`src/rtl/gs_pkg.sv`:
```
`default_nettype none
// +----------------------------------------------------------------------+
// | gs_pkg                                                               |
// | Shared encodings for the Goldschmidt divide sequencing controller.   |
// | Rev 1.0 - initial release                                            |
// +----------------------------------------------------------------------+
package gs_pkg;

   localparam int ITERS_DEFAULT = 3;
   localparam int PASS_W        = 3;

   localparam logic [1:0] ND_D    = 2'd0;
   localparam logic [1:0] ND_N    = 2'd1;
   localparam logic [1:0] ND_NEWD = 2'd2;
   localparam logic [1:0] ND_NEWN = 2'd3;

   localparam logic K_IA     = 1'b0;
   localparam logic K_REFINE = 1'b1;

   typedef enum logic [2:0] {
      ST_IDLE    = 3'd0,
      ST_ISSUE_D = 3'd1,
      ST_ISSUE_N = 3'd2,
      ST_DRAIN   = 3'd3,
      ST_DONE    = 3'd4
   } state_t;

endpackage
`default_nettype wire

```
`src/rtl/gs_pass_cnt.sv`:
```
`default_nettype none
// +----------------------------------------------------------------------+
// | gs_pass_cnt                                                          |
// | Multiply-pass counter: clear, increment, terminal flag at last pass. |
// | Rev 1.0 - initial release                                            |
// +----------------------------------------------------------------------+
module gs_pass_cnt
   import gs_pkg::*;
#(
   parameter int W = PASS_W
) (
   input  logic         clk,
   input  logic         reset,
   input  logic         clr,
   input  logic         inc,
   input  logic [W-1:0] last,
   output logic [W-1:0] pass,
   output logic         term
);

   logic [W-1:0] r_pass;

   always_ff @(posedge clk or negedge reset) begin
      if (!reset) begin
         r_pass <= '0;
      end else if (clr) begin
         r_pass <= '0;
      end else if (inc) begin
         r_pass <= r_pass + W'(1);
      end
   end

   assign pass = r_pass;
   assign term = (r_pass == last);

endmodule
`default_nettype wire

```
`src/rtl/gs_div_ctrl.sv`:
```
`default_nettype none
// +----------------------------------------------------------------------+
// | gs_div_ctrl                                                          |
// | Sequencer for the 2-stage Goldschmidt divide datapath.               |
// | Option macro: GS_CTRL_ITER_OVERRIDE_EN (per-request pass count).     |
// | Rev 1.0 - initial release                                            |
// +----------------------------------------------------------------------+
module gs_div_ctrl
   import gs_pkg::*;
#(
   parameter int ITERS = ITERS_DEFAULT
) (
   input  logic              clk,
   input  logic              reset,
   input  logic              start,
`ifdef GS_CTRL_ITER_OVERRIDE_EN
   input  logic [PASS_W-1:0] iters_i,
`endif
   output logic              in_ready,
   output logic              op_ld,
   output logic              k_sel,
   output logic [1:0]        nd_sel,
   output logic              k_en,
   output logic              en_d,
   output logic              en_n,
   output logic              busy,
   output logic              done
);

   if (ITERS < 1 || ITERS > 7) begin : g_iters_range
      $error("gs_div_ctrl: ITERS must be in 1..7");
   end

   localparam logic [PASS_W-1:0] C_LAST_FIXED = PASS_W'(ITERS);

   state_t              r_state;
   state_t              w_next;
   logic                r_en_d;
   logic                r_en_n;
   logic [PASS_W-1:0]   w_last;
   logic [PASS_W-1:0]   w_pass;
   logic                w_term;
   logic                w_first;
   logic                w_inc;

   assign in_ready = (r_state == ST_IDLE) || (r_state == ST_DONE);
   assign op_ld    = start & in_ready;

`ifdef GS_CTRL_ITER_OVERRIDE_EN
   // Pass count is captured with the operands so mid-sequence changes are ignored.
   logic [PASS_W-1:0] r_last;

   always_ff @(posedge clk or negedge reset) begin
      if (!reset) begin
         r_last <= C_LAST_FIXED;
      end else if (op_ld) begin
         r_last <= (iters_i == '0) ? PASS_W'(1) : iters_i;
      end
   end

   assign w_last = r_last;
`else
   assign w_last = C_LAST_FIXED;
`endif

   assign w_inc   = (r_state == ST_ISSUE_N) && !w_term;
   assign w_first = (w_pass == '0);

   gs_pass_cnt #(
      .W    (PASS_W)
   ) u_pass_cnt (
      .clk  (clk),
      .reset(reset),
      .clr  (op_ld),
      .inc  (w_inc),
      .last (w_last),
      .pass (w_pass),
      .term (w_term)
   );

   always_ff @(posedge clk or negedge reset) begin
      if (!reset) begin
         r_state <= ST_IDLE;
      end else begin
         r_state <= w_next;
      end
   end

   always_comb begin
      w_next = r_state;
      k_sel  = K_IA;
      nd_sel = ND_D;
      k_en   = 1'b0;
      busy   = 1'b0;
      done   = 1'b0;
      case (r_state)
         ST_IDLE: begin
            if (start) w_next = ST_ISSUE_D;
         end
         ST_ISSUE_D: begin
            busy   = 1'b1;
            k_en   = 1'b1;
            k_sel  = w_first ? K_IA : K_REFINE;
            nd_sel = w_first ? ND_D : ND_NEWD;
            w_next = ST_ISSUE_N;
         end
         ST_ISSUE_N: begin
            // N of this pass still multiplies by the K loaded with D of the same pass.
            busy   = 1'b1;
            nd_sel = w_first ? ND_N : ND_NEWN;
            w_next = w_term ? ST_DRAIN : ST_ISSUE_D;
         end
         ST_DRAIN: begin
            busy   = 1'b1;
            w_next = ST_DONE;
         end
         ST_DONE: begin
            done   = 1'b1;
            w_next = start ? ST_ISSUE_D : ST_IDLE;
         end
         default: begin
            w_next = ST_IDLE;
         end
      endcase
   end

   // Write enables trail their issue cycle by one, matching the stage-2 product.
   always_ff @(posedge clk or negedge reset) begin
      if (!reset) begin
         r_en_d <= 1'b0;
         r_en_n <= 1'b0;
      end else begin
         r_en_d <= (r_state == ST_ISSUE_D);
         r_en_n <= (r_state == ST_ISSUE_N);
      end
   end

   assign en_d = r_en_d;
   assign en_n = r_en_n;

endmodule
`default_nettype wire
```
`config.mk`:
```
export PLATFORM = ihp-sg13g2
export DESIGN_NAME = gs_div_ctrl
export DESIGN_NICKNAME = d
export VERILOG_FILES = /design/src/rtl/gs_pkg.sv /design/src/rtl/gs_pass_cnt.sv /design/src/rtl/gs_div_ctrl.sv
export SDC_FILE = /design/constraint.sdc
export NUM_CORES = 1
export LEC_CHECK = 0
export BUFFER_PORTS_ARGS = -buffer_cell sg13g2_buf_1
export CORE_AREA = 18 18 81 84
export DETAILED_ROUTE_END_ITERATION = 6
export DIE_AREA = 0 0 99 102
export GPL_TIMING_DRIVEN = 0
export HOLD_SLACK_MARGIN = 0.15
export SETUP_SLACK_MARGIN = 0.02
export SLEW_MARGIN = 10
export SYNTH_ARGS = -nofsm -noshare
export SYNTH_HDL_FRONTEND = slang
export SYNTH_SLANG_ARGS = --single-unit
```
`constraint.sdc`:
```
create_clock -name clk -period 1.1 [get_ports clk]
set_clock_uncertainty 0.1 [all_clocks]
set_input_delay 0.275 -clock clk [delete_from_list [all_inputs] [get_ports clk]]
set_output_delay 0.275 -clock clk [all_outputs]
set_load 0.01 [all_outputs]
```
# Yosys cells after proc, flatten, opt, wreduce, memory -nomap -nowiden

Index checks and enable logic that the tools add are counted.

Flip-flop bits (word level): 8
Output and inout bits: 10
Logic and storage cells: 33

Add/subtract/negate cells: 1
Equal/unequal tests: 6
Multiplexer cells: 14
Bitwise logic cells: 1
Reduce and logical (&&, ||, !) cells: 7

Operators with widths:

| operator              | count |
|---|---|
| $pmux W3 S5           | 1 |
| $eq A3 B2 Y1 const B  | 3 |
| $mux W3               | 3 |
| $logic_not A3 Y1      | 2 |
| $mux W1               | 6 |
| $mux W2               | 3 |
| $pmux W2 S2           | 1 |
| $add A3 B1 Y3 const B | 1 |
| $eq A3 B1 Y1 const B  | 1 |
| $eq A3 B3 Y1 const B  | 1 |
| $reduce_or A3 Y1      | 1 |
| $ne A2 B2 Y1 const B  | 1 |
| $reduce_bool A2 Y1    | 1 |
| $and A1 B1 Y1         | 1 |
| $logic_and A1 B1 Y1   | 1 |
| $logic_not A1 Y1      | 1 |
| $logic_or A1 B1 Y1    | 1 |

# Logic depth before layout (Yosys ltp)

Gate-level depths: netlist of the first run.

Depth after elaboration: 5
Depth in mapped cells: 3
Depth with buffers taken out: 3

# Modules after synthesis

From an unflattened synthesis of the first run, not the netlist that was laid out.

Cell total of the unflattened synthesis: 41
Area, all modules: 751.2 sq um

By module, submodules not included:

| module      | times used | cells an instance | area an instance (sq um) | sequential area each (sq um) |
|---|---|---|---|---|
| gs_div_ctrl | 1          | 26                | 469.9                    | 244.9 |
| gs_pass_cnt | 1          | 15                | 281.2                    | 147.0 |

# Least setup slack after synthesis of the first run

Ideal clock, no wire load.

Kind: register to output
From: register r_state[0]
To: output port nd_sel[1]
Arrival: 0.554 ns
Required time: 0.725 ns
Path slack: 0.171 ns
Stages on the path, launching flop included: 4
Path through: dfrbpq_1 > inv_1 > or3_2 > a21oi_1

Cells in the longest elaborated chain, start to end: 2
Elaborated cells on any way between the ends: 3

RTL lines:

| element                                      | line              | text |
|---|---|---|
| start, declared                              | gs_div_ctrl.sv:36 | `state_t r_state;` |
| start signal, assigned                       | gs_div_ctrl.sv:85 | `r_state <= w_next;` |
| $eq A3 B2 Y1 or $eq A3 B1 Y1 (tied branches) | gs_div_ctrl.sv:96 | `case (r_state)` |
| $pmux W2 S2 *                                | gs_div_ctrl.sv:96 |  |
| end, declared                                | gs_div_ctrl.sv:22 | `output logic [1:0] nd_sel,` |

Mark *: on every way between the ends. The rest lies on a longest branch, timed or not.

# Worst setup path after layout of the first run

Ends and elaborated chain as after synthesis.

==> results of run 1 <==
## kinds of logic after synthesis
family,synth area share [%]
simple gates,23.7
flops,59.5
compound gates,13.5
buf+inv,3.31
## path summary, 6_finish.rpt
check                                        start                  to  slack (ns)  depth (start not counted)
worst min register to register  u_pass_cnt.pass[2]  u_pass_cnt.pass[2]        0.22                          2
worst max register to register          r_state[1]  u_pass_cnt.pass[1]        0.13                          5
worst min-delay path            u_pass_cnt.pass[2]  u_pass_cnt.pass[2]        0.22                          2
min in group asynchronous                    reset  u_pass_cnt.pass[0]        0.37                          1
max in group asynchronous                    reset          r_state[2]        0.51                          1
worst max-delay path                    r_state[0]           nd_sel[1]       -0.02                          4
## placed cells by master, fill, tap and decap left out
| master | instances |
|---|---|
| a21oi_1 | 3 |
| a21oi_2 | 1 |
| a221oi_1 | 3 |
| and2_1 | 3 |
| and2_2 | 1 |
| buf_1 | 15 |
| buf_2 | 10 |
| buf_8 | 1 |
| dfrbpq_1 | 6 |
| dfrbpq_2 | 2 |
| inv_1 | 2 |
| inv_2 | 1 |
| inv_4 | 1 |
| nand2_1 | 2 |
| nand2_2 | 1 |
| nand2b_1 | 2 |
| nor2_1 | 2 |
| nor2_2 | 2 |
| nor2b_1 | 1 |
| nor2b_2 | 1 |
| nor3_2 | 1 |
| o21ai_1 | 1 |
| or3_2 | 1 |
## repair_timing
| item | CTS | global route |
|---|---|---|
| hold buffers | 0 | 0 |
| pin swaps | 7 | 1 |
| setup buffers | 8 | 3 |
| gates resized for setup | 16 | 2 |
| setup endpoints to repair | 6 | 8 |
## final cells by class
cell class	count	area, µm²
repair buffers	23	196
multi-input cells	25	265
clock buffers	3	27.2
fillers	292	3100
flip-flops and latches	8	396
inverters	4	29.0
## report_power, final
group	internal, W	total, W	switching, W
logic	0.000230	0.000465	0.000235
clock network	0.0000538	0.000115	0.0000606
registers	0.000529	0.000575	0.0000459
## metal layers
| layer | global-route usage [%] | part of all wire [%] | up-vias | wire length, µm |
|---|---|---|---|---|
| Metal3 | 3.57 | 43 | 5 | 620 |
| Metal5 | 0 | 0 | - | 0 |
| Metal2 | 5.74 | 56 | 161 | 800 |
| Metal4 | 0 | 0.56 | 0 | 8 |
| Metal1 | - | - | 183 | - |
## worst reg2reg max path: stages, from the launching register on
cell      delay (ns)
dfrbpq_2        0.21
nor2b_2         0.13
buf_1           0.09
buf_1           0.10
and2_2          0.13
a221oi_1        0.07
## through the flow
stage | cells | power, W
2_1_floorplan | 37 | 0.000757
3_3_place_gp | 49 | 0.000884
3_5_place_dp | 49 | 0.000890
4_1_cts | 60 | 0.00112
5_1_grt | 63 | 0.00125
6_report | 63 | 0.00115
## flip-flops by register name, indices dropped and copies added (netlist names)
register / cells
en_n: 1
r_state: 3
en_d: 1
u_pass_cnt.pass: 3
==> flow_metrics.py, run 1 <==
metrics = {
    "status": {
        "outcome": "finished with violations",
        "violations": "setup timing",
    },
    "die": {
        "die_y_um": 102,
        "dieArea_mm2": 0.0101,
        "start_util_pct": 16.4,
        "core.rowCount": 17,
        "top_level_ports": 13,
        "taps": 0,
        "coreArea_mm2": 0.00401,
        "die_w_um": 99,
    },
    "pwr": {
        "peakVddDrop_mv": 2.05,
        "p_leak_nw": 195,
        "pwr_density_cell_mw_per_mm2": 1260,
    },
    "logic_synthesis": {
        "synthCells": 37,
        "ys_top_cells_by_count": "8 x dfrbpq_1, 4 x a21oi_1, 4 x inv_1",
        "yosysMostFrequentCell": "dfrbpq_1",
        "synth_area_leaders": "dfrbpq_1 60%, a221oi_1 6.6%, a21oi_1 5.5%",
        "synth_ff_type": "dfrbpq_1",
        "synth_nets": 40,
        "synth.cell_area_um2": 659,
        "yosysTopAreaCell": "dfrbpq_1",
        "syn_area_per_cell_um2": 17.8,
        "synth.distinct_cells": 15,
        "yosys_warnings": 1,
        "synth-seq-cells": 8,
        "synth_top_area_share_pct": 59.5,
        "synth_seq_area_share_pct": 59.5,
    },
    "worst_hold_path": {
        "hold_class": "flip-flop to flip-flop",
    },
    "route": {
        "wl_per_cell_um": 22.7,
        "ant_nets": 0,
        "num_vias": 349,
        "via_per_inst": 5.54,
        "wl_um": 1430,
        "drtIter0Drc": 29,
        "drc": 0,
        "dr.pass1.iters": 4,
    },
    "sta": {
        "post-route-period-util_pct": 102,
        "timing.setup.tns_ns": -0.0241,
        "relSlewSlack_pct": 91.1,
        "max_freq_mhz": 892,
        "final_hold_viol_count": 0,
        "setup_ws_ns": -0.0211,
        "worst_slew_pin_slew_ns": 0.222,
        "finalSetupViolCount": 2,
        "fin_hold_ws_ns": 0.218,
        "drv_fanout": 0,
        "rsz0062_at_grt": "yes",
        "period_needed_ns": 1.12,
        "slew_viol_final": 0,
    },
    "finish": {
        "final_core_util_pct": 22.8,
        "drive_gt1_share_pct": 36.5,
        "diodes": 0,
        "fin_nets": 68,
        "syn_to_final_growth_pct": 38.6,
        "fin_area_um2": 913,
    },
    "worst_setup_path": {
        "worst_setup_path_end_kind": "primary output",
        "path_cells": "inv_4 > or3_2 > a21oi_2 > buf_2",
        "slowest_delay_ns": 0.21,
        "crit_path_start_kind": "flip-flop",
        "crit_family": "flip-flops",
        "crit_path_max_fanout": 4,
        "required_ns": 0.72,
        "critPathSlowestCell": "dfrbpq_2",
        "path_buf_inv": 2,
        "setup.worst_path.class": "flip-flop to primary output",
        "cp.arrival_ns": 0.75,
    },
    "cts": {
        "tritoncts.num_buffers": 3,
        "cts_buffer_depth": 2,
        "insertion_delay_ns": 0.15,
        "clockRootBuffer": "buf_2",
        "htree_levels": 1,
        "cts.sinks": 8,
        "path_clk_slew_ns": 0.05,
        "cts_tree": "built",
    },
    "grt": {
        "grt_max_degree": 9,
        "antenna_found_initial": 0,
        "grt.overflow.total": 0,
        "grt_pass1_vias": 383,
        "grt_first_pass_wirelength_um": 2420,
        "grt.total_usage_pct": 2.27,
    },
    "run": {
        "max_cap_viol_count": 0,
    },
    "placed_design": {
        "gp_congestion": 0.458,
        "numPortBuffers": 12,
        "placed_area_um2": 746,
        "place_ws_ns": 0.0439,
        "hpwl_um": 1020,
    },
}
(Power assumes the default switching activity.)
==> run 2, diff against run 1 <==
--- a/config.mk
+++ b/config.mk
@@ -12,6 +12,7 @@
 export GPL_TIMING_DRIVEN = 0
 export HOLD_SLACK_MARGIN = 0.15
 export SETUP_SLACK_MARGIN = 0.02
+export SKIP_LAST_GASP = 1
 export SLEW_MARGIN = 10
 export SYNTH_ARGS = -nofsm -noshare
 export SYNTH_HDL_FRONTEND = slang
==> constraint.sdc (replaced) <==
create_clock -name clk -period 1.4 [get_ports clk]
set_clock_uncertainty 0.1 [all_clocks]
set_input_delay 0.35 -clock clk [delete_from_list [all_inputs] [get_ports clk]]
set_output_delay 0.35 -clock clk [all_outputs]
set_load 0.01 [all_outputs]
==> run 2 against run 1 <==
Compared with the run above: the flow now finishes without violations; core utilization fell by 2.7 points; largest cell class unchanged; setup slack better by 0.16 ns; die area is the same; critical path depth unchanged; hold slack lost 0.046 ns; cell count is 11% lower; non-clock buffer count fell by 7; largest power group unchanged; sequential share of layout area up 5.6 points; critical path type unchanged; global-route usage down 0.18 points; first-iteration DRC count is 21% lower.
==> flow_metrics.py, run 2 (synthesis gave the netlist of run 1 again) <==
metrics = {
    "placed_design": {
        "gp_congestion": 0.458,
        "hpwl_um": 1020,
        "numPortBuffers": 12,
    },
    "route": {
        "num_vias": 307,
        "via_per_inst": 5.48,
        "dr.pass1.iters": 4,
        "drc": 0,
        "wl_per_cell_um": 23.1,
        "wl_um": 1290,
        "drtIter0Drc": 23,
        "ant_nets": 0,
    },
    "sta": {
        "period_needed_ns": 1.26,
        "finalSetupViolCount": 0,
        "post-route-period-util_pct": 90.2,
        "relSlewSlack_pct": 91.3,
        "max_freq_mhz": 791,
        "timing.setup.tns_ns": 0,
        "slew_viol_final": 0,
        "drv_fanout": 0,
        "rsz0062_at_grt": "no",
        "final_hold_viol_count": 0,
        "worst_slew_pin_slew_ns": 0.217,
    },
    "cts": {
        "cts_tree": "built",
        "clockRootBuffer": "buf_2",
        "tritoncts.num_buffers": 3,
        "htree_levels": 1,
        "cts.sinks": 8,
        "path_clk_slew_ns": 0.04,
        "insertion_delay_ns": 0.15,
        "postCtsHoldBufs": 0,
        "cts_buffer_depth": 2,
    },
    "run": {
        "max_cap_viol_count": 0,
    },
    "worst_setup_path": {
        "crit_start": "r_state[1]",
        "crit_end": "nd_sel[1]",
        "setup.worst_path.class": "flip-flop to primary output",
        "r2r_start": "r_state[1]",
        "reg2reg_depth": 5,
        "r2r_slack_ns": 0.44,
        "crit_path_max_fanout": 5,
        "cp.arrival_ns": 0.81,
        "r2r_end": "u_pass_cnt.pass[1]",
        "worst_setup_path_end_kind": "primary output",
        "critPathSlowestCell": "dfrbpq_1",
        "slowest_delay_ns": 0.24,
        "path_cells": "nor2b_2 > nand2_1 > a21oi_1 > buf_1",
        "crit_path_start_kind": "flip-flop",
        "required_ns": 0.95,
    },
    "pwr": {
        "combPwrFrac_pct": 32.7,
        "p_switching_w": 0.000232,
        "power.share.switching_pct": 29.0,
        "peakVddDrop_mv": 1.60,
        "clkPwrFrac_pct": 11.2,
        "p_total_w": 0.000799,
        "pwr_density_cell_mw_per_mm2": 994,
        "p_int_w": 0.000567,
        "p_leak_nw": 200,
        "seqPwrFrac_pct": 56.1,
    },
    "grt": {
        "grt_max_degree": 9,
        "grt_pass1_vias": 334,
        "antenna_found_initial": 0,
        "grt.total_usage_pct": 2.10,
        "grt_first_pass_wirelength_um": 2190,
        "grt.overflow.total": 0,
    },
    "finish": {
        "syn_to_final_growth_pct": 22.0,
        "fin_nets": 61,
        "drive_gt1_share_pct": 14.3,
        "most-common-layout-cells": "16 x buf_1, 7 x dfrbpq_1, 4 x a21oi_1, 4 x inv_1",
        "layout_commonest_cell": "buf_1",
        "diodes": 0,
    },
    "die": {
        "coreArea_mm2": 0.00401,
        "core.rowCount": 17,
        "die_y_um": 102,
        "die_w_um": 99,
        "taps": 0,
        "top_level_ports": 13,
        "start_util_pct": 16.4,
        "dieArea_mm2": 0.0101,
    },
    "worst_hold_path": {
        "hold_class": "flip-flop to flip-flop",
    },
    "status": {
        "outcome": "finished clean",
    },
}
## run 2: worst min path at each step
| stage | from | endpoint | slack, ns | cells after the start |
|---|---|---|---|---|
| floorplan | r_state[0] | r_state[0] | 0.16 | 1 |
| global placement | r_state[0] | r_state[0] | 0.18 | 1 |
| detailed placement | r_state[0] | r_state[0] | 0.19 | 1 |
| CTS | r_state[0] | r_state[0] | 0.20 | 1 |
| global route | r_state[0] | r_state[0] | 0.20 | 1 |
| finish | r_state[0] | r_state[0] | 0.17 | 1 |
## run 2: through the flow
step | utilization [%] | area, µm² | worst slack (ns) | hold slack, ns | instances
floorplan | - | 659 | 0.396 | 0.163 | 37
global placement | 18.6 | 746 | 0.272 | 0.182 | 49
detailed placement | 18.6 | 746 | 0.269 | 0.188 | 49
CTS | 19.3 | 773 | 0.0874 | 0.204 | 52
global route | 20.0 | 804 | 0.0274 | 0.196 | 56
finish | 20.0 | 804 | 0.137 | 0.173 | 56
## run 2: layout make-up
cell class                      instances  area [µm²]
Multi-Input combinational cell         25         245
Clock buffer                            3        27.2
Sequential cell                         8         394
Inverter                                4        21.8
Fill cell                             303        3210
Timing Repair Buffer                   16         116
## run 2: timing repair
item | CTS | global route
setup endpoints to repair | 0 | 1
setup buffers | 0 | 4
gates resized for setup | 0 | 1
## run 2: critical path: cells and delay by family, from the launching register on
| kind | cells | cell delay [ns] |
|---|---|---|
| and+or+nand+nor | 2 | 0.25 |
| DFF | 1 | 0.24 |
| buffers and inverters | 1 | 0.11 |
| AOI/OAI and AO/OA | 1 | 0.07 |
## run 2: power by group through the flow
stage	Clock, W	Sequential [W]	Combinational [W]
final	0.0000896	0.000448	0.000261
after global placement	0	0.000450	0.000245
after floorplan	0	0.000448	0.000147
after CTS	0.0000923	0.000447	0.000249
after global routing	0.000109	0.000454	0.000305
after detailed placement	0	0.000451	0.000248
## run 2: per-layer routing
metal   wire, µm  global-route usage (%)  part of all wire (%)
Metal2       705                    5.31                    55
Metal3       578                    3.27                    45
Metal4         7                       0                  0.54
Metal5         0                       0                     0
==> run 3, diff against run 2 <==
==> constraint.sdc (replaced) <==
create_clock -name clk -period 1.3 [get_ports clk]
set_clock_uncertainty 0.1 [all_clocks]
set_input_delay 0.325 -clock clk [delete_from_list [all_inputs] [get_ports clk]]
set_output_delay 0.325 -clock clk [all_outputs]
set_load 0.01 [all_outputs]
==> run 3 against run 2 <==
Compared with the run above: sequential power rose by 8.5%; clock-buffer cell count stayed put; flip-flop and latch count is the same; register-to-register slack got worse by 0.03 ns.
==> flow_metrics.py, run 3 (synthesis gave the netlist of run 1 again) <==
metrics = {
    "status": {
        "outcome": "finished clean",
    },
    "die": {
        "start_util_pct": 16.4,
        "dieArea_mm2": 0.0101,
        "core.rowCount": 17,
        "top_level_ports": 13,
        "coreArea_mm2": 0.00401,
        "die_w_um": 99,
        "die_y_um": 102,
        "taps": 0,
    },
    "sta": {
        "drv_fanout": 0,
        "finalSetupViolCount": 0,
        "timing.setup.tns_ns": 0,
        "final_hold_viol_count": 0,
        "worst_slew_pin_slew_ns": 0.220,
        "relSlewSlack_pct": 91.2,
        "slew_viol_final": 0,
        "rsz0062_at_grt": "yes",
        "max_freq_mhz": 827,
        "post-route-period-util_pct": 93.0,
        "period_needed_ns": 1.21,
    },
    "route": {
        "via_per_inst": 5.98,
        "ant_nets": 0,
        "dr.pass1.iters": 4,
        "drtIter0Drc": 33,
        "wl_um": 1260,
        "num_vias": 323,
        "drc": 0,
        "wl_per_cell_um": 23.4,
    },
    "cts": {
        "cts_buffer_depth": 2,
        "path_clk_slew_ns": 0.05,
        "postCtsHoldBufs": 0,
        "cts_tree": "built",
        "htree_levels": 1,
        "clockRootBuffer": "buf_2",
        "insertion_delay_ns": 0.15,
        "cts.sinks": 8,
        "tritoncts.num_buffers": 3,
    },
    "grt": {
        "grt.overflow.total": 0,
        "grt_first_pass_wirelength_um": 2200,
        "grt.total_usage_pct": 2.11,
        "antenna_found_initial": 0,
        "grt_max_degree": 9,
        "grt_pass1_vias": 339,
    },
    "finish": {
        "fin_nets": 59,
        "most-common-layout-cells": "12 x buf_1, 6 x dfrbpq_1, 5 x buf_2",
        "syn_to_final_growth_pct": 21.8,
        "layout_commonest_cell": "buf_1",
        "fin_area_um2": 802,
        "diodes": 0,
        "drive_gt1_share_pct": 24.1,
    },
    "worst_setup_path": {
        "r2r_slack_ns": 0.41,
        "crit_path_start_kind": "flip-flop",
        "worst_setup_path_end_kind": "primary output",
        "required_ns": 0.88,
        "cp.arrival_ns": 0.78,
        "crit_path_max_fanout": 4,
        "setup.worst_path.class": "flip-flop to primary output",
    },
    "pwr": {
        "clkPwrFrac_pct": 11.1,
        "peakVddDrop_mv": 1.77,
        "pwr_density_cell_mw_per_mm2": 1080,
        "p_int_w": 0.000614,
        "power.share.switching_pct": 29.3,
        "combPwrFrac_pct": 32.9,
        "seqPwrFrac_pct": 56.0,
        "p_switching_w": 0.000254,
        "p_leak_nw": 201,
    },
    "placed_design": {
        "gp_congestion": 0.458,
        "placed_area_um2": 746,
        "numPortBuffers": 12,
        "hpwl_um": 1020,
    },
    "run": {
        "max_cap_viol_count": 0,
    },
    "worst_hold_path": {
        "hold_class": "flip-flop to flip-flop",
    },
}
==> run 3: worst paths after layout <==
| path | from | to | cells after the start |
|---|---|---|---|
| worst max-delay path | r_state[0] | nd_sel[1] | 4 |
| worst min-delay path | u_pass_cnt.pass[2] | u_pass_cnt.pass[2] | 2 |
| worst max register to register | r_state[1] | u_pass_cnt.pass[1] | 4 |
| worst min register to register | u_pass_cnt.pass[2] | u_pass_cnt.pass[2] | 2 |
| max in group asynchronous | reset | r_state[2] | 1 |
| min in group asynchronous | reset | r_state[1] | 1 |
==> run 3: per-layer routing <==
layer	part of all wire [%]	vias to the layer above	global-route usage (%)	wire length, µm
Metal5	0	-	0	0
Metal4	1.4	0	0	18
Metal3	46	6	3.27	582
Metal2	52	152	5.36	663
Metal1	-	165	-	-
==> run 3: per-stage QoR <==
step / setup slack [ns] / power [W] / std cells / util [%] / hold slack [ns]
final: 0.0907 / 0.000868 / 54 / 20.0 / 0.207
after global placement: 0.197 / 0.000748 / 49 / 18.6 / 0.182
after detailed placement: 0.194 / 0.000753 / 49 / 18.6 / 0.188
after CTS: 0.0222 / 0.000854 / 53 / 19.5 / 0.204
after global routing: 0.0178 / 0.000941 / 54 / 20.0 / 0.240
after floorplan: 0.321 / 0.000641 / 37 / - / 0.163
==> run 3: area by class of cell <==
class | count | area [µm²]
Fill cell | 295 | 3210
Sequential cell | 8 | 396
Multi-Input combinational cell | 25 | 250
Timing Repair Buffer | 14 | 105
Clock buffer | 3 | 27.2
Inverter | 4 | 23.6
==> run 3: power groups by stage <==
stage | Clock [W] | Combinational, W | Sequential, W
2_1_floorplan | 0 | 0.000159 | 0.000482
3_3_place_gp | 0 | 0.000264 | 0.000484
3_5_place_dp | 0 | 0.000267 | 0.000486
4_1_cts | 0.0000995 | 0.000274 | 0.000481
5_1_grt | 0.000118 | 0.000332 | 0.000492
6_report | 0.0000965 | 0.000286 | 0.000486
==> run 3: what timing repair did <==
item / in CTS / in global routing
endpoints found under the setup margin: 1 / 4
setup buffers: 1 / 1
gates resized for setup: 0 / 6
pin swaps: 0 / 1
==> run 3: worst max-delay path, stage by stage, from the launching register on <==
cell and delay, ns:
dfrbpq_2 0.21, inv_2 0.05, or3_2 0.21, a21oi_2 0.07
buf_2 0.09
